--- src/rtl/ucode_pkg.sv ---
// Shared opcodes, field positions, state encoding and width defaults for the
// microcode sequencer.
package ucode_pkg;

   localparam int unsigned UCODE_AW = 10;
   localparam int unsigned UCODE_DW = 32;

   localparam logic [1:0] OP_EXEC  = 2'b00;
   localparam logic [1:0] OP_LDCNT = 2'b01;
   localparam logic [1:0] OP_BRNZ  = 2'b10;
   localparam logic [1:0] OP_HALT  = 2'b11;

   localparam int unsigned OP_MSB  = 31;
   localparam int unsigned OP_LSB  = 30;
   localparam int unsigned CMD_MSB = 29;
   localparam int unsigned TGT_MSB = 9;
   localparam int unsigned CNT_MSB = 15;

   localparam int unsigned WDOG_W = 12;
   // Last stall count before the counter would reach its all-ones trip value.
   localparam logic [WDOG_W-1:0] WDOG_TRIP = 12'd4094;

   typedef enum logic [1:0] {
      StIdle,
      StFetch,
      StDecode,
      StIssue
   } state_e;

endpackage

--- src/rtl/ucode_decode.sv ---
// Combinational split of a microcode word into opcode, command, branch target
// and loop count fields.
module ucode_decode
   import ucode_pkg::*;
#(
   parameter int unsigned AW   = UCODE_AW,
   parameter int unsigned DW   = UCODE_DW,
   parameter int unsigned CW   = DW - 2,
   parameter int unsigned CNTW = 16
) (
   input  logic [DW-1:0]   rom_data,
   output logic [1:0]      opcode,
   output logic [CW-1:0]   cmd,
   output logic [AW-1:0]   target,
   output logic [CNTW-1:0] count
);

   always_comb begin
      opcode = rom_data[OP_MSB:OP_LSB];
      cmd    = rom_data[CMD_MSB:0];
      target = rom_data[TGT_MSB:0];
      count  = rom_data[CNT_MSB:0];
   end

endmodule

--- src/rtl/ucode_sequencer.sv ---
// Microcode ROM reader: fetch, decode and issue commands with a hardware loop
// counter. Optional ISSUE stall watchdog is enabled by UCODE_SEQ_WATCHDOG_EN.
module ucode_sequencer
   import ucode_pkg::*;
#(
   parameter int unsigned AW   = UCODE_AW,
   parameter int unsigned DW   = UCODE_DW,
   parameter int unsigned CW   = DW - 2,
   parameter int unsigned CNTW = 16
) (
   input  logic          clk,
   input  logic          reset,
   input  logic          start,
   input  logic [AW-1:0] start_addr,
   output logic [AW-1:0] rom_addr,
   input  logic [DW-1:0] rom_data,
   output logic [CW-1:0] cmd,
   output logic          cmd_valid,
   input  logic          cmd_ready,
`ifdef UCODE_SEQ_WATCHDOG_EN
   output logic          wdog_err,
`endif
   output logic          busy,
   output logic          done
);

   state_e          state_q, state_d;
   logic [AW-1:0]   pc_q, pc_d;
   logic [CNTW-1:0] cnt_q, cnt_d;
   logic [CW-1:0]   cmd_q, cmd_d;
   logic            cmd_valid_q, cmd_valid_d;

   logic [1:0]      dec_op;
   logic [CW-1:0]   dec_cmd;
   logic [AW-1:0]   dec_target;
   logic [CNTW-1:0] dec_count;
   logic            stall_trip;

   ucode_decode #(
      .AW   (AW),
      .DW   (DW),
      .CW   (CW),
      .CNTW (CNTW)
   ) u_decode (
      .rom_data (rom_data),
      .opcode   (dec_op),
      .cmd      (dec_cmd),
      .target   (dec_target),
      .count    (dec_count)
   );

`ifdef UCODE_SEQ_WATCHDOG_EN
   logic [WDOG_W-1:0] stall_q, stall_d;
   logic              wdog_err_q, wdog_err_d;

   assign stall_trip = (state_q == StIssue) && !cmd_ready && (stall_q == WDOG_TRIP);

   always_comb begin
      stall_d    = stall_q;
      wdog_err_d = wdog_err_q;
      if (state_q == StDecode && dec_op == OP_EXEC) begin
         stall_d = '0;
      end else if (state_q == StIssue && !cmd_ready) begin
         stall_d = stall_q + WDOG_W'(1);
      end
      if (state_q == StIdle && start) begin
         wdog_err_d = 1'b0;
      end else if (stall_trip) begin
         wdog_err_d = 1'b1;
      end
   end

   always_ff @(posedge clk) begin
      if (reset) begin
         stall_q    <= '0;
         wdog_err_q <= 1'b0;
      end else begin
         stall_q    <= stall_d;
         wdog_err_q <= wdog_err_d;
      end
   end

   assign wdog_err = wdog_err_q;
`else
   assign stall_trip = 1'b0;
`endif

   always_ff @(posedge clk) begin
      if (reset) begin
         state_q     <= StIdle;
         pc_q        <= '0;
         cnt_q       <= '0;
         cmd_q       <= '0;
         cmd_valid_q <= 1'b0;
      end else begin
         state_q     <= state_d;
         pc_q        <= pc_d;
         cnt_q       <= cnt_d;
         cmd_q       <= cmd_d;
         cmd_valid_q <= cmd_valid_d;
      end
   end

   always_comb begin
      state_d = state_q;
      case (state_q)
         StIdle:   if (start) state_d = StFetch;
         StFetch:  state_d = StDecode;
         StDecode: begin
            case (dec_op)
               OP_EXEC: state_d = StIssue;
               OP_HALT: state_d = StIdle;
               default: state_d = StFetch;
            endcase
         end
         StIssue: begin
            if (cmd_ready)       state_d = StFetch;
            else if (stall_trip) state_d = StIdle;
         end
         default:  state_d = StIdle;
      endcase
   end

   // Program counter, loop counter and command register updates.
   always_comb begin
      pc_d        = pc_q;
      cnt_d       = cnt_q;
      cmd_d       = cmd_q;
      cmd_valid_d = cmd_valid_q;
      case (state_q)
         StIdle: if (start) pc_d = start_addr;
         StDecode: begin
            case (dec_op)
               OP_EXEC: begin
                  cmd_d       = dec_cmd;
                  cmd_valid_d = 1'b1;
               end
               OP_LDCNT: begin
                  cnt_d = dec_count;
                  pc_d  = pc_q + AW'(1);
               end
               OP_BRNZ: begin
                  if (cnt_q != '0) begin
                     cnt_d = cnt_q - CNTW'(1);
                     pc_d  = dec_target;
                  end else begin
                     pc_d = pc_q + AW'(1);
                  end
               end
               default: ;
            endcase
         end
         StIssue: begin
            if (cmd_ready) begin
               pc_d        = pc_q + AW'(1);
               cmd_valid_d = 1'b0;
            end else if (stall_trip) begin
               cmd_valid_d = 1'b0;
            end
         end
         default: ;
      endcase
   end

   always_comb begin
      rom_addr  = pc_q;
      cmd       = cmd_q;
      cmd_valid = cmd_valid_q;
      busy      = (state_q != StIdle);
      done      = (state_q == StDecode) && (dec_op == OP_HALT);
   end

endmodule
--- config.mk ---
export PLATFORM = asap7
export DESIGN_NAME = ucode_sequencer
export DESIGN_NICKNAME = d
export VERILOG_FILES = /design/src/rtl/ucode_pkg.sv /design/src/rtl/ucode_decode.sv /design/src/rtl/ucode_sequencer.sv
export SDC_FILE = /design/constraint.sdc
export NUM_CORES = 1
export LEC_CHECK = 0
export CORE_UTILIZATION = 38
export CORNER = TC
export DETAILED_ROUTE_END_ITERATION = 8
export DONT_BUFFER_PORTS = 1
export MAX_ROUTING_LAYER = M5
export SYNTH_ARGS = -nofsm -noshare
export SYNTH_HDL_FRONTEND = slang
export SYNTH_HIERARCHICAL = 1
export SYNTH_MINIMUM_KEEP_SIZE = 0
export SYNTH_SLANG_ARGS = --single-unit
--- constraint.sdc ---
# times in ps, capacitances in fF
create_clock -name clk -period 360 [get_ports clk]
set_clock_uncertainty 10 [all_clocks]
set_input_delay 72 -clock clk [delete_from_list [all_inputs] [get_ports clk]]
set_output_delay 72 -clock clk [all_outputs]
set_load 2 [all_outputs]
--- asap7_excerpts/config.mk ---
# From asap7/config.mk (excerpt)
# The design's config.mk overrides what is set with ?=.
export DONT_USE_CELLS          = *x1p*_ASAP7* *xp*_ASAP7*
export DONT_USE_CELLS          += SDF* ICG*
export MIN_ROUTING_LAYER       ?= M2
export MIN_CLK_ROUTING_LAYER   ?= M4
export MAX_ROUTING_LAYER       ?= M7
--- asap7_excerpts/tech.lef ---
# From asap7/lef/asap7_tech_1x_201209.lef (excerpt)
LAYER M2
  TYPE ROUTING ;
  DIRECTION HORIZONTAL ;
  WIDTH 0.018 ;
  PITCH 0.045 0.036 ;
END M2
LAYER M3
  TYPE ROUTING ;
  DIRECTION VERTICAL ;
  PITCH 0.036 ;
  WIDTH 0.018 ;
END M3
LAYER M4
  TYPE ROUTING ;
  DIRECTION HORIZONTAL ;
  PITCH 0.048 ;
  WIDTH 0.024 ;
END M4
LAYER M5
  TYPE ROUTING ;
  DIRECTION VERTICAL ;
  PITCH 0.048 ;
  WIDTH 0.024 ;
END M5
LAYER M6
  TYPE ROUTING ;
  DIRECTION HORIZONTAL ;
  PITCH 0.064 ;
  WIDTH 0.032 ;
END M6
LAYER M7
  TYPE ROUTING ;
  DIRECTION VERTICAL ;
  PITCH 0.064 ;
  WIDTH 0.032 ;
  TYPE ROUTING ;
  DIRECTION VERTICAL ;
END M7
# From asap7/lef/asap7sc7p5t_28_R_1x_220121a.lef (excerpt)
SITE asap7sc7p5t
  CLASS CORE ;
  SIZE 0.054 BY 0.270 ;
END asap7sc7p5t
--- asap7_excerpts/setRC.tcl ---
# From asap7/setRC.tcl (excerpt)
# Resistance in kohm and capacitance in fF, per um of wire. Final timing uses extracted values instead.
set_layer_rc -layer M2 -resistance 4.62311E-02 -capacitance 1.84542E-01
set_layer_rc -layer M3 -resistance 3.63251E-02 -capacitance 1.53955E-01
set_layer_rc -layer M4 -resistance 2.03083E-02 -capacitance 1.89434E-01
set_layer_rc -layer M5 -resistance 1.93005E-02 -capacitance 1.71593E-01
set_layer_rc -layer M6 -resistance 1.18619E-02 -capacitance 1.76146E-01
set_layer_rc -layer M7 -resistance 1.25311E-02 -capacitance 1.47030E-01
set_wire_rc -signal -resistance 3.23151E-02 -capacitance 1.73323E-01
set_wire_rc -clock -resistance 5.13971E-02 -capacitance 1.44549E-01
--- asap7_excerpts/cells.lib ---
/* Parts of the Liberty data used for synthesis and timing (excerpt, values as in the source). It
   holds, for a selection of cell families, the type with the most total area after synthesis of run
   1. It also covers part of the worst setup path after layout of run 1. Some of that path's arcs
   have their delay table, with only the index points near the path's slews and loads. All files
   have the units and conditions of the first. Other cells, attributes and tables are omitted. */
/* asap7/lib/NLDM/asap7sc7p5t_INVBUF_RVT_TT_nldm_220122.lib.gz */
library (asap7sc7p5t_INVBUF_RVT_TT_nldm_211120) {
  delay_model : table_lookup;
  capacitive_load_unit (1,ff);
  leakage_power_unit : "1pW";
  time_unit : "1ps";
  voltage_unit : "1V";
  nom_temperature : 25;
  nom_voltage : 0.7;
  operating_conditions (PVT_0P7V_25C) {
    process : 1;
    temperature : 25;
    voltage : 0.7;
  }
  lu_table_template (delay_template_7x7_x1) {
    variable_1 : input_net_transition;
    variable_2 : total_output_net_capacitance;
  }
  cell (BUFx2_ASAP7_75t_R) {
    area : 0.0729;
    leakage_power () {
      value : 136.426;
    }
    pin (Y) {
      direction : output;
      function : "A";
      max_capacitance : 92.16;
    }
    pin (A) {
      direction : input;
      capacitance : 0.534279;
      rise_capacitance : 0.534279;
      fall_capacitance : 0.53423;
    }
  }
  cell (INVx1_ASAP7_75t_R) {
    area : 0.04374;
    pin (Y) {
      direction : output;
      function : "!A";
      max_capacitance : 46.08;
      timing () {
        related_pin : "A";
        timing_sense : negative_unate;
        timing_type : combinational;
        cell_rise (delay_template_7x7_x1) {
          index_1 ("40, 80");
          index_2 ("1.44, 2.88, 5.76");
          values ( \
            "20.6986, 28.2361, 39.9619", \
            "28.1233, 38.7407, 54.3196" \
          );
        }
      }
    }
    pin (A) {
      direction : input;
      capacitance : 0.619928;
      rise_capacitance : 0.619928;
      fall_capacitance : 0.619647;
    }
  }
}
/* asap7/lib/NLDM/asap7sc7p5t_OA_RVT_TT_nldm_211120.lib.gz */
library (asap7sc7p5t_OA_RVT_TT_nldm_211120) {
  cell (OA211x2_ASAP7_75t_R) {
    area : 0.11664;
    leakage_power () {
      value : 158.446;
    }
    pin (Y) {
      direction : output;
      function : "(A1 * B * C) + (A2 * B * C)";
      max_capacitance : 92.16;
    }
    pin (A1) {
      direction : input;
      capacitance : 0.488092;
      rise_capacitance : 0.483123;
      fall_capacitance : 0.488092;
    }
    pin (A2) {
      direction : input;
      capacitance : 0.516908;
      rise_capacitance : 0.516651;
      fall_capacitance : 0.516908;
    }
    pin (B) {
      direction : input;
      capacitance : 0.393812;
      rise_capacitance : 0.393812;
      fall_capacitance : 0.387549;
    }
    pin (C) {
      direction : input;
      capacitance : 0.404454;
      rise_capacitance : 0.404454;
      fall_capacitance : 0.395856;
    }
  }
}
/* asap7/lib/NLDM/asap7sc7p5t_SEQ_RVT_TT_nldm_220123.lib */
library (asap7sc7p5t_SEQ_RVT_TT_nldm_220123) {
  lu_table_template (delay_template_7x7) {
    variable_1 : input_net_transition;
    variable_2 : total_output_net_capacitance;
  }
  cell (DFFHQNx1_ASAP7_75t_R) {
    area : 0.2916;
    leakage_power () {
      value : 229.737;
    }
    pin (QN) {
      direction : output;
      function : "IQN";
      max_capacitance : 46.08;
    }
    pin (CLK) {
      direction : input;
      capacitance : 0.474736;
      rise_capacitance : 0.474467;
      fall_capacitance : 0.474736;
    }
    pin (D) {
      direction : input;
      capacitance : 0.558822;
      rise_capacitance : 0.558822;
      fall_capacitance : 0.555706;
    }
    ff (IQN,IQNN) {
      clocked_on : "CLK";
      next_state : "!D";
    }
  }
  cell (DFFHQNx2_ASAP7_75t_R) {
    area : 0.30618;
    pin (QN) {
      direction : output;
      function : "IQN";
      max_capacitance : 92.16;
      timing () {
        related_pin : "CLK";
        timing_sense : non_unate;
        timing_type : rising_edge;
        cell_fall (delay_template_7x7) {
          index_1 ("5, 10, 20");
          index_2 ("5.76, 11.52");
          values ( \
            "72.3888, 86.116", \
            "74.138, 87.8668", \
            "77.445, 91.1746" \
          );
        }
      }
    }
    pin (CLK) {
      direction : input;
      capacitance : 0.474859;
      rise_capacitance : 0.474859;
      fall_capacitance : 0.474516;
    }
    pin (D) {
      direction : input;
      capacitance : 0.559029;
      rise_capacitance : 0.559029;
      fall_capacitance : 0.555874;
    }
    ff (IQN,IQNN) {
      clocked_on : "CLK";
      next_state : "!D";
    }
  }
}
/* asap7/lib/NLDM/asap7sc7p5t_SIMPLE_RVT_TT_nldm_211120.lib.gz */
library (asap7sc7p5t_SIMPLE_RVT_TT_nldm_211120) {
  lu_table_template (delay_template_7x7_x1) {
    variable_1 : input_net_transition;
    variable_2 : total_output_net_capacitance;
  }
  cell (AND2x2_ASAP7_75t_R) {
    area : 0.08748;
    pin (Y) {
      direction : output;
      function : "(A * B)";
      max_capacitance : 92.16;
      timing () {
        related_pin : "A";
        timing_sense : positive_unate;
        timing_type : combinational;
        cell_rise (delay_template_7x7_x1) {
          index_1 ("20, 40, 80");
          index_2 ("2.88, 5.76, 11.52");
          values ( \
            "26.7769, 33.0713, 44.8158", \
            "30.6699, 37.0588, 48.8393", \
            "36.3332, 42.7729, 54.6231" \
          );
        }
      }
    }
    pin (A) {
      direction : input;
      capacitance : 0.483326;
      rise_capacitance : 0.483326;
      fall_capacitance : 0.470103;
    }
    pin (B) {
      direction : input;
      capacitance : 0.526322;
      rise_capacitance : 0.526025;
      fall_capacitance : 0.526322;
    }
  }
  cell (AND3x1_ASAP7_75t_R) {
    area : 0.08748;
    pin (Y) {
      direction : output;
      function : "(A * B * C)";
      max_capacitance : 46.08;
      timing () {
        related_pin : "C";
        timing_sense : positive_unate;
        timing_type : combinational;
        cell_rise (delay_template_7x7_x1) {
          index_1 ("20, 40");
          index_2 ("2.88, 5.76");
          values ( \
            "36.2138, 48.0218", \
            "39.3041, 51.1692" \
          );
        }
      }
    }
    pin (A) {
      direction : input;
      capacitance : 0.589755;
      rise_capacitance : 0.589102;
      fall_capacitance : 0.589755;
    }
    pin (B) {
      direction : input;
      capacitance : 0.553015;
      rise_capacitance : 0.553015;
      fall_capacitance : 0.541101;
    }
    pin (C) {
      direction : input;
      capacitance : 0.55229;
      rise_capacitance : 0.55229;
      fall_capacitance : 0.539277;
    }
  }
  cell (NAND2x1_ASAP7_75t_R) {
    area : 0.08748;
    leakage_power () {
      value : 91.2355;
    }
    pin (Y) {
      direction : output;
      function : "(!A) + (!B)";
      max_capacitance : 46.08;
    }
    pin (A) {
      direction : input;
      capacitance : 0.990183;
      rise_capacitance : 0.990183;
      fall_capacitance : 0.953971;
    }
    pin (B) {
      direction : input;
      capacitance : 0.990331;
      rise_capacitance : 0.988843;
      fall_capacitance : 0.990331;
    }
  }
}
Yosys cells after proc, flatten, opt, wreduce, memory -nomap -nowiden
Index checks and enable logic that the tools add are counted.

Flip-flop bits (word level): 59. Input port bits: 46. Output and inout bits: 43. Logic and storage cells: 45.

Equal/unequal tests: 11. Reductions and logical operators: 13. $add $sub $neg: 2. Mux-type cells: 14.

Operators by type and width (number): $pmux W16 S2 (1); $mux W10 (3); $pmux W10 S3 (1); $pmux W10 S2 (1); $mux W16 (1); $reduce_bool A16 Y1 (1); $sub A16 B1 Y16 const B (1); $add A10 B1 Y10 const B (1); $eq A2 B2 Y1 const B (4); $pmux W2 S4 (1); $ne A2 B2 Y1 const B (3); $reduce_and A3 Y1 (2); $reduce_bool A2 Y1 (3); $eq A2 B1 Y1 const B (2); $logic_not A2 Y1 (2); $mux W2 (2); $pmux W2 S2 (1); $reduce_and A2 Y1 (2); $reduce_and A4 Y1 (1); $ne A3 B1 Y1 const B (1); $reduce_bool A3 Y1 (1); $mux W1 (2); $ne A2 B1 Y1 const B (1); $pmux W1 S2 (1); $logic_and A1 B1 Y1 (1).

Longest topological paths before layout
Gate-level depths: netlist of run 1.

Word-level depth: 4. Mapped depth: 8.

Hierarchy
Netlist of run 1, hierarchy kept.

By module, submodules not included: ucode_sequencer (area an instance 48.639 um2, instances 1, cells each 393); ucode_decode (area an instance 4.228 um2, instances 1, cells each 58).

Worst setup path before layout of run 1
No wires, ideal clock.

Kind: input to register. Start: in rom_data[30]. End: reg cnt_q[12]. Arrival time: 283.0 ps. Library setup time: 21.6 ps. Path slack: 45.4 ps. Stages: 8. Path through: BUFx2 -> BUFx6f -> XNOR2x1 -> OR3x2 -> AOI21x1 -> BUFx3 -> OAI21x1 -> AOI21x1.

Word-level cells in the longest chain between the ends: 3.

Ends and longest elaborated chain: start: declaration (RTL line ucode_sequencer.sv:16) `input logic [DW-1:0] rom_data,`; $eq A2 B2 Y1 / $eq A2 B1 Y1 (equally long branches) (RTL line ucode_sequencer.sv:133) `case (dec_op)`; $ne A2 B2 Y1 (no source line) / $reduce_bool A2 Y1 (equally long branches); $reduce_and A3 Y1 (no source line); end signal: assignment (RTL line ucode_sequencer.sv:98) `cnt_q <= cnt_d;`; end: declaration (RTL line ucode_sequencer.sv:29) `logic [CNTW-1:0] cnt_q, cnt_d;`.

Parallel ways exist; a longest one is shown, timed or not. A chain may end at the register's enable or synchronous reset.

Worst setup path after layout of run 1
Start: reg state_q[1]. End: out done.

Word-level cells in the longest chain between the ends: 2.

Ends and longest elaborated chain: start: declaration (RTL line ucode_sequencer.sv:27) `state_e state_q, state_d;`; start signal: assignment (RTL line ucode_sequencer.sv:90) `state_q <= StIdle;`; start signal: assignment (RTL line ucode_sequencer.sv:96) `state_q <= state_d;`; $eq A2 B2 Y1 (RTL line ucode_sequencer.sv:170) `done = (state_q == StDecode) && (dec_op == OP_HALT);`; $logic_and A1 B1 Y1 (RTL line ucode_sequencer.sv:170); end: declaration (RTL line ucode_sequencer.sv:24) `output logic done`.

Every way passes these cells.

Use of the excerpt's cells after synthesis of run 1
Instances and area: DFFHQNx1 (number 59, area 17.204 um2); BUFx2 (number 78, area 5.686 um2); OA211x2 (number 43, area 5.016 um2); NAND2x1 (number 53, area 4.636 um2); INVx1 (number 53, area 2.318 um2); AND3x1 (number 20, area 1.750 um2); AND2x2 (number 14, area 1.225 um2); other types (27) (number 131, area 15.032 um2); total (number 451, area 52.867 um2).

Worst setup path after layout of run 1, arc by arc
With extracted wires. A load is pins plus wire; the timer also models wire resistance, so a delay can differ from the table's value at that load.

Kind: register to output. Launch clock arrival: 60.3 ps.

Arc by arc: DFFHQNx2 (arc CLK->QN, edge in and out rise->fall, wire delay to the input 0.0 ps, input transition 19.7 ps, fanout 13, load capacitance 10.92 fF, cell delay 88.9 ps, arrival at the output 149.2 ps); INVx1 (arc A->Y, edge in and out fall->rise, wire delay to the input 1.0 ps, input transition 61.0 ps, fanout 6, load capacitance 3.73 fF, cell delay 37.7 ps, arrival at the output 187.9 ps); AND2x2 (arc A->Y, edge in and out rise->rise, wire delay to the input 0.1 ps, input transition 47.1 ps, fanout 4, load capacitance 3.88 fF, cell delay 33.7 ps, arrival at the output 221.7 ps); AND3x1 (arc C->Y, edge in and out rise->rise, wire delay to the input 0.2 ps, input transition 23.3 ps, fanout 2, load capacitance 3.66 fF, cell delay 39.7 ps, arrival at the output 261.6 ps).

Arrival time: 262.2 ps. Data required time: 278.0 ps. Path slack: 15.8 ps.

==> qor.txt, run 1 <==
status: complete, no violations
Peak VDD IR: 0.00256 V
storage element area: 17.2 sq um
commonest non-fill, non-tap cell in the layout: DFFHQNx1
cell internal pwr: 331 uW
Fin Setup TNS: 0 ps
final hold slack: 9.94 ps
sequential area share after synthesis: 0.325
Vias/cell: 7.42
synth top area cells: DFFHQNx1, BUFx2, OA211x2
CTS H-tree depth: 3
nets: 435
simple-gate share of the synthesized area: 0.227
pre-CTS WS: 44.5 ps
Clock power frac: 0.353
XOR/XNOR Fraction of Synth Area: 0.0185
gpl congestion: 0.605
Psw: 118 uW
DR WL M3: 507 um
Routed Antenna Nets: 0
share of layout cells above drive strength 1: 0.270
Achievable Freq: 2910 MHz
Clock Latency Late Sink: 61 ps
Mapped Cells: 451
Routed wire per std cell: 2.38 um
Final setup viols: 0
adder-cell share of the synthesized area: 0
Ports: 89
flops & latches, synth: 59
Startpoint Class: flip-flop
Leak Pwr: 45.5 nW
CTS Buf Count: 9
Ant. Diodes: 0
total of max-cap violations: 0
post-synthesis compound-gate area fraction: 0.267
fraction of registers with async set/reset: 0
Die Ht: 13.8 um
Arr. time, crit path: 262 ps
period utilisation layout: 0.956
unrepaired setup endpoints after global routing: false
CTS tree: built
vias in the first global route: 3,348
Slew @ Worst Pin: 158 ps
global route total overflow: 0
die area: 190 sq um
Die Wd: 13.8 um
initial DRC count: 160
WL final: 1140 um
Setup CP Type: reg -> out
CP Data Required Time: 278 ps
combinational share of power: 0.170
Sink Count: 59
post-synth net total: 497
Final Hold Fails: 0
final worst-path setup slack: 15.8 ps
WL M2: 428 um
switch share: 0.262
Worst-path clk slew: 20 ps
final slew viol count: 0
# port buffers: 0
largest net degree at the start of global routing: 63
Hold Path Class: in -> reg
Synth cell types: 34
YS warnings: 33
syn avg cell area: 0.117 sq um
core area: 136 sq um
largest family of logic cells by synthesized area: compound AO/OA/AOI/OAI gates
FILL cells: 707
pwr/cell area: 8630 mW/mm^2
sequential share of power: 0.477
Synth area leader: DFFHQNx1
initial core utilization: 0.389
Setup Fix Bufs, Post-CTS: 0
Main synth FF type: DFFHQNx1
synthesis-to-finish area growth: -1.68%
DRC Markers: 0
DR WL M4: 126 um
clock tree buffer depth: 2
total number of vias: 3,553
Period minus WS final: 344 ps
most frequent cells in the layout: DFFHQNx1, INVx1, NAND2x1, OA211x2, AO21x1
Multi-input gate area: 27.1 sq um
Yosys top cell area share: 0.325
Rows: 43
DRT Pass-1 Iters: 4
CP Max Fanout: 13
CP endpoint kind: output pin
first-pass GRT wire length: 1750 um
Mapped Area: 52.9 sq um
hpwl dp: 818 um
slew margin rel.: 0.508
Root Driver: BUFx4
total track usage: 0.0950
-- Yosys cell counts, types with 8 or more instances --
master and count:
AO21x1 26, AO32x1 16, NOR2x1 12, OA211x2 43, OR2x2 9, BUFx2 78, AO221x1 8, DFFHQNx1 59
AND2x2 14, AOI21x1 10, OAI21x1 9, INVx1 53, NAND2x1 53, AND3x1 20
-- path summary, 6_finish.rpt --
| kind | from | to | slack [ps] | cells after the start |
|---|---|---|---|---|
| worst max-delay path | state_q[1] | done | 16 | 3 |
| worst max register to register | cnt_q[0] | cnt_q[10] | 42 | 6 |
| worst min-delay path | cmd_ready | state_q[1] | 10 | 2 |
| worst min register to register | cnt_q[5] | cnt_q[5] | 57 | 2 |
-- power by group through the flow --
stage                     Combinational, mW  Clock [mW]  Sequential, mW
after detailed placement             0.0751           0           0.221
final                                0.0762       0.158           0.214
after global routing                 0.0798       0.168           0.214
after CTS                            0.0761       0.162           0.214
after global placement               0.0744           0           0.221
after floorplan                      0.0818           0           0.220
-- critical path, stage by stage, from the launching register on --
cell and delay (ps):
DFFHQNx2 89, INVx1 38, AND2x2 34, AND3x1 40
-- kinds of logic (layout without fill, tap and decap cells) --
family	Yosys count	in the layout
buffers and inverters	136	78
and+or+nand+nor	128	128
AOI/OAI and AO/OA	122	122
DFF	59	59
xor gates and xnor gates	6	6
-- routing by layer --
metal / vias to the layer above / global-route usage / part of all wire
M4: 65 / 0.0360 / 0.11
M2: 1894 / 0.152 / 0.38
M1: 1376 / - / -
M3: 218 / 0.136 / 0.45
M6: 0 / - / 0
M5: 0 / 0.0367 / 0.068
M7: - / - / 0
-- final cells by class --
| type | instances | share of cell area |
|---|---|---|
| timing repair buffer | 10 | 0.0199 |
| inverter | 53 | 0.0446 |
| tap | 86 | 0.0482 |
| clock buffer | 15 | 0.0345 |
| multi-input combinational | 256 | 0.521 |
| sequential | 59 | 0.331 |
-- sequential cells by signal, indices dropped and copies added (netlist names) --
signal / count
state_q: 2
rom_addr: 10
cnt_q: 16
cmd: 30
cmd_valid: 1
-- stage by stage --
stage / cell area (sq um) / cells / total power [mW] / utilization
floorplan: 52.9 / 451 / 0.302 / -
global placement: 50.1 / 463 / 0.296 / 0.368
global route: 52.0 / 479 / 0.461 / 0.382
detailed placement: 50.1 / 463 / 0.296 / 0.368
finish: 52.0 / 479 / 0.448 / 0.382
CTS: 52.0 / 479 / 0.451 / 0.382
-- timing repair --
action / 4_1_cts / 5_1_grt
hold buffers: 1 / 0
setup endpoints to repair: 1 / 0
gates resized for setup: 1 / 0
endpoints found under the hold margin: 8 / 0
Note: power is estimated with default switching activity, not from simulation.
==> run 2, diff against run 1 <==
--- a/config.mk
+++ b/config.mk
@@ -5,6 +5,7 @@
 export SDC_FILE = /design/constraint.sdc
 export NUM_CORES = 1
 export LEC_CHECK = 0
+export CORE_MARGIN = 0.5
 export CORE_UTILIZATION = 38
 export CORNER = TC
 export DETAILED_ROUTE_END_ITERATION = 8
==> run 2 against run 1 <==
Wire length fell by 6.2%. First-iteration DRC count rose by 2.5%. Clock power rose by 10%. Combinational power fell by 1%. Die area fell by 14%. Worst setup slack improved by 11 ps. Worst hold slack got worse by 0.51 ps. Core utilization rose by 0.17 points. Count of clock-buffer cells in the layout fell by 1. Critical path type unchanged.
==> qor.txt, run 2 (same netlist as run 1, synthesis figures left out) <==
most frequent cells in the layout: DFFHQNx1, INVx1, NAND2x1, OA211x2, AO21x1 (unchanged)
slew margin rel.: 0.531 (was 0.508)
Final setup viols: 0 (unchanged)
Rows: 43 (unchanged)
Placed Cells: 464 (was 463)
Startpoint Class: flip-flop (unchanged)
flop2flop setup slack: 40 ps (was 42 ps)
crit-path cells: INVx1 > AND2x2 > AND3x1 (unchanged)
WL final: 1070 um (was 1140 um)
post_cts resized: 0 (was 1)
final hold slack: 9.42 ps (was 9.94 ps)
final slew viol count: 0 (unchanged)
Period minus WS final: 333 ps (was 344 ps)
CP endpoint: done (unchanged)
initial DRC count: 164 (was 160)
commonest non-fill, non-tap cell in the layout: DFFHQNx1 (unchanged)
pwr/cell area: 8860 mW/mm^2 (was 8630 mW/mm^2)
CP endpoint kind: output pin (unchanged)
initial core utilization: 0.389 (unchanged)
die area: 164 sq um (was 190 sq um)
Root Driver: BUFx4 (unchanged)
Finished Layout Cells: 481 (was 479)
nets: 436 (was 435)
clock tree buffer depth: 2 (unchanged)
Fin Setup TNS: 0 ps (unchanged)
status: complete, no violations (unchanged)
DP Area: 50.1 sq um (about the same)
# port buffers: 0 (unchanged)
Routed Antenna Nets: 0 (unchanged)
Die Ht: 12.8 um (was 13.8 um)
Ant. Diodes: 0 (unchanged)
DRT Pass-1 Iters: 4 (unchanged)
Peak VDD IR: 0.00211 V (was 0.00256 V)
Routed wire per std cell: 2.22 um (was 2.38 um)
synthesis-to-finish area growth: -1.24% (was -1.68%)
Arr. time, crit path: 251 ps (was 262 ps)
total of max-cap violations: 0 (unchanged)
first-pass GRT wire length: 1650 um (was 1750 um)
Clock Latency Late Sink: 62 ps (was 61 ps)
gpl congestion: 0.614 (was 0.605)
hpwl dp: 771 um (was 818 um)
largest net degree at the start of global routing: 37 (was 63)
DRC Markers: 0 (unchanged)
cells on worst reg2reg path: 6 (unchanged)
unrepaired setup endpoints after global routing: false (unchanged)
WL M2: 394 um (was 428 um)
global route total overflow: 0 (unchanged)
reg2reg end: cnt_q[10] (unchanged)
CP Max Fanout: 7 (was 13)
Vias/cell: 7.60 (was 7.42)
Ports: 89 (unchanged)
CTS H-tree depth: 3 (unchanged)
Setup CP Type: reg -> out (unchanged)
Final Hold Fails: 0 (unchanged)
Achievable Freq: 3000 MHz (was 2910 MHz)
Sink Count: 59 (unchanged)
CP max stage delay: 78 ps (was 89 ps)
Die Wd: 12.8 um (was 13.8 um)
DR WL M3: 476 um (was 507 um)
Worst-path clk slew: 21 ps (was 20 ps)
design area: 52.2 sq um (was 52.0 sq um)
share of layout cells above drive strength 1: 0.271 (was 0.270)
CTS tree: built (unchanged)
reg-to-reg startpoint: cnt_q[0] (unchanged)
Slew @ Worst Pin: 150 ps (was 158 ps)
CP Launch Point: state_q[1] (unchanged)
CP Data Required Time: 278 ps (about the same)
total track usage: 0.105 (was 0.0950)
vias in the first global route: 3,284 (was 3,348)
number of flip-flops in the largest register: 30 (unchanged)
core area: 136 sq um (unchanged)
DR WL M4: 130 um (was 126 um)
Leak Pwr: 45.8 nW (was 45.5 nW)
CTS Buf Count: 9 (unchanged)
slowest CP cell: DFFHQNx1 (was DFFHQNx2)
total number of vias: 3,656 (was 3,553)
Hold Path Class: in -> reg (unchanged)
period utilisation layout: 0.924 (was 0.956)
run 2: final cells by class:
cell class	instances	area, sq um
Timing Repair Buffer	11	1.06
Sequential cell	59	17.2
Clock inverter	2	0.146
Fill cell	678	83.8
Tap cell	86	2.51
Clock buffer	14	1.87
Multi-Input combinational cell	256	27.1
Inverter	53	2.32
run 2: per-stage QoR:
step                utilization  setup WS [ps]  power (mW)
floorplan                     -           45.4       0.302
global placement          0.368           51.3       0.295
detailed placement        0.368           45.3       0.296
CTS                       0.384           25.2       0.464
global route              0.384           14.8       0.476
finish                    0.384           27.2       0.463
run 2: report_power, final:
group	switching, mW	internal [mW]	leakage, nW
Clock	0.0749	0.0988	2.59
Combinational	0.0395	0.0356	30.2
Sequential	0.00923	0.205	13.0
Total	0.124	0.339	45.8
run 2: worst max-delay path, delay by kind of cell, from the launching register on:
family        cells  cell delay (ps)
buf+inv           1               37
flops             1               77
simple gates      2               73
run 2: how the worst min path moves through the flow:
stage | start | endpoint | slack, ps | cells after the start
finish | start | state_q[0] | 9 | 2
global route | start | state_q[0] | 5 | 2
CTS | start | state_q[0] | 9 | 2
detailed placement | cnt_q[5] | cnt_q[5] | 56 | 2
global placement | cnt_q[5] | cnt_q[5] | 56 | 2
floorplan | cmd_valid | cmd_valid | 54 | 2
run 2: layer usage:
layer / global-route usage / share of wire / vias up
M1: - / - / 1381
M2: 0.177 / 0.37 / 1937
M3: 0.150 / 0.45 / 262
M4: 0.0362 / 0.12 / 76
M5: 0.0358 / 0.062 / 0
M6: - / 0 / 0
M7: - / 0 / -
run 2: timing repair:
item                                   CTS  global route
endpoints found under the hold margin    8             0
setup buffers                            0             0
hold buffers                             1             0
setup endpoints to repair                0             0
==> run 3, diff against run 2 <==
--- a/config.mk
+++ b/config.mk
@@ -5,9 +5,12 @@
 export SDC_FILE = /design/constraint.sdc
 export NUM_CORES = 1
 export LEC_CHECK = 0
+export ABC_AREA = 1
+export CORE_ASPECT_RATIO = 1.2
 export CORE_MARGIN = 0.5
 export CORE_UTILIZATION = 38
 export CORNER = TC
+export CTS_CLUSTER_DIAMETER = 20
 export DETAILED_ROUTE_END_ITERATION = 8
 export DONT_BUFFER_PORTS = 1
 export MAX_ROUTING_LAYER = M5
==> run 3 against run 2 <==
Highest routed layer unchanged. Worst setup slack better by 9.7 ps. Combinational power up 31%. Register-to-register slack worse by 3 ps. Sequential power about the same. Area after synthesis up 3.0%. First-iteration DRC count down 68%.
==> qor.txt, run 3 <==
status: complete, no violations (unchanged)
grt M4 use: 0.0340 (was 0.0362)
global route total overflow: 0 (unchanged)
Routed Antenna Nets: 0 (unchanged)
Final setup viols: 0 (unchanged)
Multi-input gate area: 27.9 sq um (was 27.1 sq um)
syn avg cell area: 0.115 sq um (was 0.117 sq um)
Yosys top cell area share: 0.316 (was 0.325)
Synth cell types: 30 (was 34)
pwr/cell area: 8880 mW/mm^2 (was 8860 mW/mm^2)
synthesis-to-finish area growth: 3.86% (was -1.24%)
CTS Buf Count: 9 (unchanged)
# port buffers: 0 (unchanged)
gpl congestion: 0.584 (was 0.614)
CTS H-tree depth: 3 (unchanged)
WL M2: 421 um (was 394 um)
initial core utilization: 0.387 (was 0.389)
post_cts resized: 0 (unchanged)
die area: 168 sq um (was 164 sq um)
slew margin rel.: 0.744 (was 0.531)
Sink Count: 59 (unchanged)
share of layout cells above drive strength 1: 0.338 (was 0.271)
total number of vias: 3,595 (was 3,656)
Synth area leader: DFFHQNx1 (unchanged)
storage element area: 17.2 sq um (unchanged)
CP Max Fanout: 9 (was 7)
Fin Setup TNS: 0 ps (unchanged)
DRC Markers: 0 (unchanged)
total track usage: 0.104 (was 0.105)
global routing usage on M3: 0.151 (was 0.150)
M2 usage: 0.171 (was 0.177)
sequential area share after synthesis: 0.316 (was 0.325)
crit path buf inv count: 1 (unchanged)
Ports: 89 (unchanged)
Mapped Cells: 472 (was 451)
Root Driver: BUFx4 (unchanged)
Synth top cells by count: BUFx2, OA21x2, INVx1 (was BUFx2, DFFHQNx1, INVx1, NAND2x1, OA211x2)
slowest CP cell: DFFHQNx1 (unchanged)
final slew viol count: 0 (unchanged)
Worst-path clk slew: 20 ps (was 21 ps)
Hold Path Class: in -> reg (unchanged)
Final Hold Fails: 0 (unchanged)
unrepaired setup endpoints after global routing: false (unchanged)
Leak Pwr: 51.1 nW (was 45.8 nW)
Slew @ Worst Pin: 82.1 ps (was 150 ps)
CP endpoint kind: flip-flop (was output pin)
crit-path cells: NAND2x2 > NOR2x2 > NAND2x2 > OAI21x1 > AOI21x1 > BUFx3 > AND2x2 > NAND2x1 > AOI21x1 (was INVx1 > AND2x2 > AND3x1)
number of hold buffers added after cts: 1 (unchanged)
fraction of registers with async set/reset: 0 (unchanged)
Main synth FF type: DFFHQNx1 (unchanged)
total design power: 502 uW (was 463 uW)
Ant. Diodes: 0 (unchanged)
initial DRC count: 52 (was 164)
DRT Pass-1 Iters: 2 (was 4)
flops & latches, synth: 59 (unchanged)
core area: 141 sq um (was 136 sq um)
DR WL M3: 493 um (was 476 um)
number of flip-flops in the largest register: 30 (unchanged)
most frequent cells in the layout: OA21x2, INVx1, DFFHQNx1, NAND2x1, AOI21x1 (was DFFHQNx1, INVx1, NAND2x1, OA211x2, AO21x1)
Die Ht: 14.1 um (was 12.8 um)
Period minus WS final: 323 ps (was 333 ps)
commonest non-fill, non-tap cell in the layout: OA21x2 (was DFFHQNx1)
FILL cells: 700 (was 678)
first-pass GRT wire length: 1620 um (was 1650 um)
GRT busiest layer: M2 (unchanged)
CP Data Required Time: 398 ps (was 278 ps)
YS warnings: 33 (unchanged)
DR WL M4: 113 um (was 130 um)
vias in the first global route: 3,197 (was 3,284)
WL final: 1070 um (about the same)
nets: 491 (was 436)
hpwl dp: 801 um (was 771 um)
synth top area cells: DFFHQNx1, OA21x2, BUFx2 (was DFFHQNx1, BUFx2, OA211x2)
Die Wd: 11.9 um (was 12.8 um)
Vias/cell: 6.58 (was 7.60)
Peak VDD IR: 0.00387 V (was 0.00211 V)
Setup Fix Bufs, Post-CTS: 0 (unchanged)
Clock Latency Late Sink: 62 ps (about the same)
Startpoint Class: flip-flop (unchanged)
CP max stage delay: 71 ps (was 78 ps)
total of max-cap violations: 0 (unchanged)
Arr. time, crit path: 361 ps (was 251 ps)
Mapped Area: 54.4 sq um (was 52.9 sq um)
delay-heaviest family, CP: simple AND/OR/NAND/NOR gates (was flip-flops)
largest net degree at the start of global routing: 32 (was 37)
Achievable Freq: 3100 MHz (was 3000 MHz)
Setup CP Type: reg -> reg (was reg -> out)
Routed wire per std cell: 1.97 um (was 2.22 um)
Rows: 48 (was 43)
period utilisation layout: 0.897 (was 0.924)
post-synth net total: 518 (was 497)
CTS tree: built (unchanged)
clock tree buffer depth: 2 (unchanged)
-- run 3: final timing paths --
path	startpoint	end	slack, ps	cells after the start
worst max-delay path	cnt_q[0]	cnt_q[13]	37	9
worst min register to register	cnt_q[3]	cnt_q[3]	47	1
worst min-delay path	rom_data[7]	rom_addr[7]	5	2
worst max register to register	cnt_q[0]	cnt_q[13]	37	9
-- run 3: where the power goes --
group / switching (mW) / total [mW] / internal, mW
Clock: 0.0734 / 0.189 / 0.116
Combinational: 0.0574 / 0.0984 / 0.0409
Sequential: 0.00804 / 0.214 / 0.206
-- run 3: final cells by class --
cell class	instances	share of cell area
timing repair buffer	41	0.0570
clock inverter	1	0.00129
multi-input combinational	262	0.493
clock buffer	15	0.0382
tap	96	0.0495
inverter	72	0.0567
sequential	59	0.304
-- run 3: metrics by stage --
stage               setup slack [ps]  hold WS [ps]   util  instance area (sq um)  std cells
floorplan                       35.2          44.8      -                   54.4        472
global placement                42.3          46.9  0.371                   52.2        501
detailed placement              35.8          47.6  0.371                   52.2        501
CTS                             37.0          1.75  0.387                   54.5        518
global route                    23.2       0.00135  0.402                   56.5        546
finish                          37.0          5.04  0.402                   56.5        546
-- run 3: routing by layer --
layer,vias up,part of all wire
M1,1412,-
M6,0,0
M7,-,0
M4,46,0.11
M5,0,0.043
M2,1917,0.39
M3,220,0.46
-- run 3: kinds of logic (layout without fill, tap and decap cells) --
logic type | Yosys count | count (layout) | synth area share
XOR/XNOR | 9 | 9 | 0.0265
flip-flops | 59 | 59 | 0.316
AND/OR/NAND/NOR | 93 | 93 | 0.165
AO/OA/AOI/OAI | 160 | 160 | 0.321
buffers and inverters | 151 | 129 | 0.172
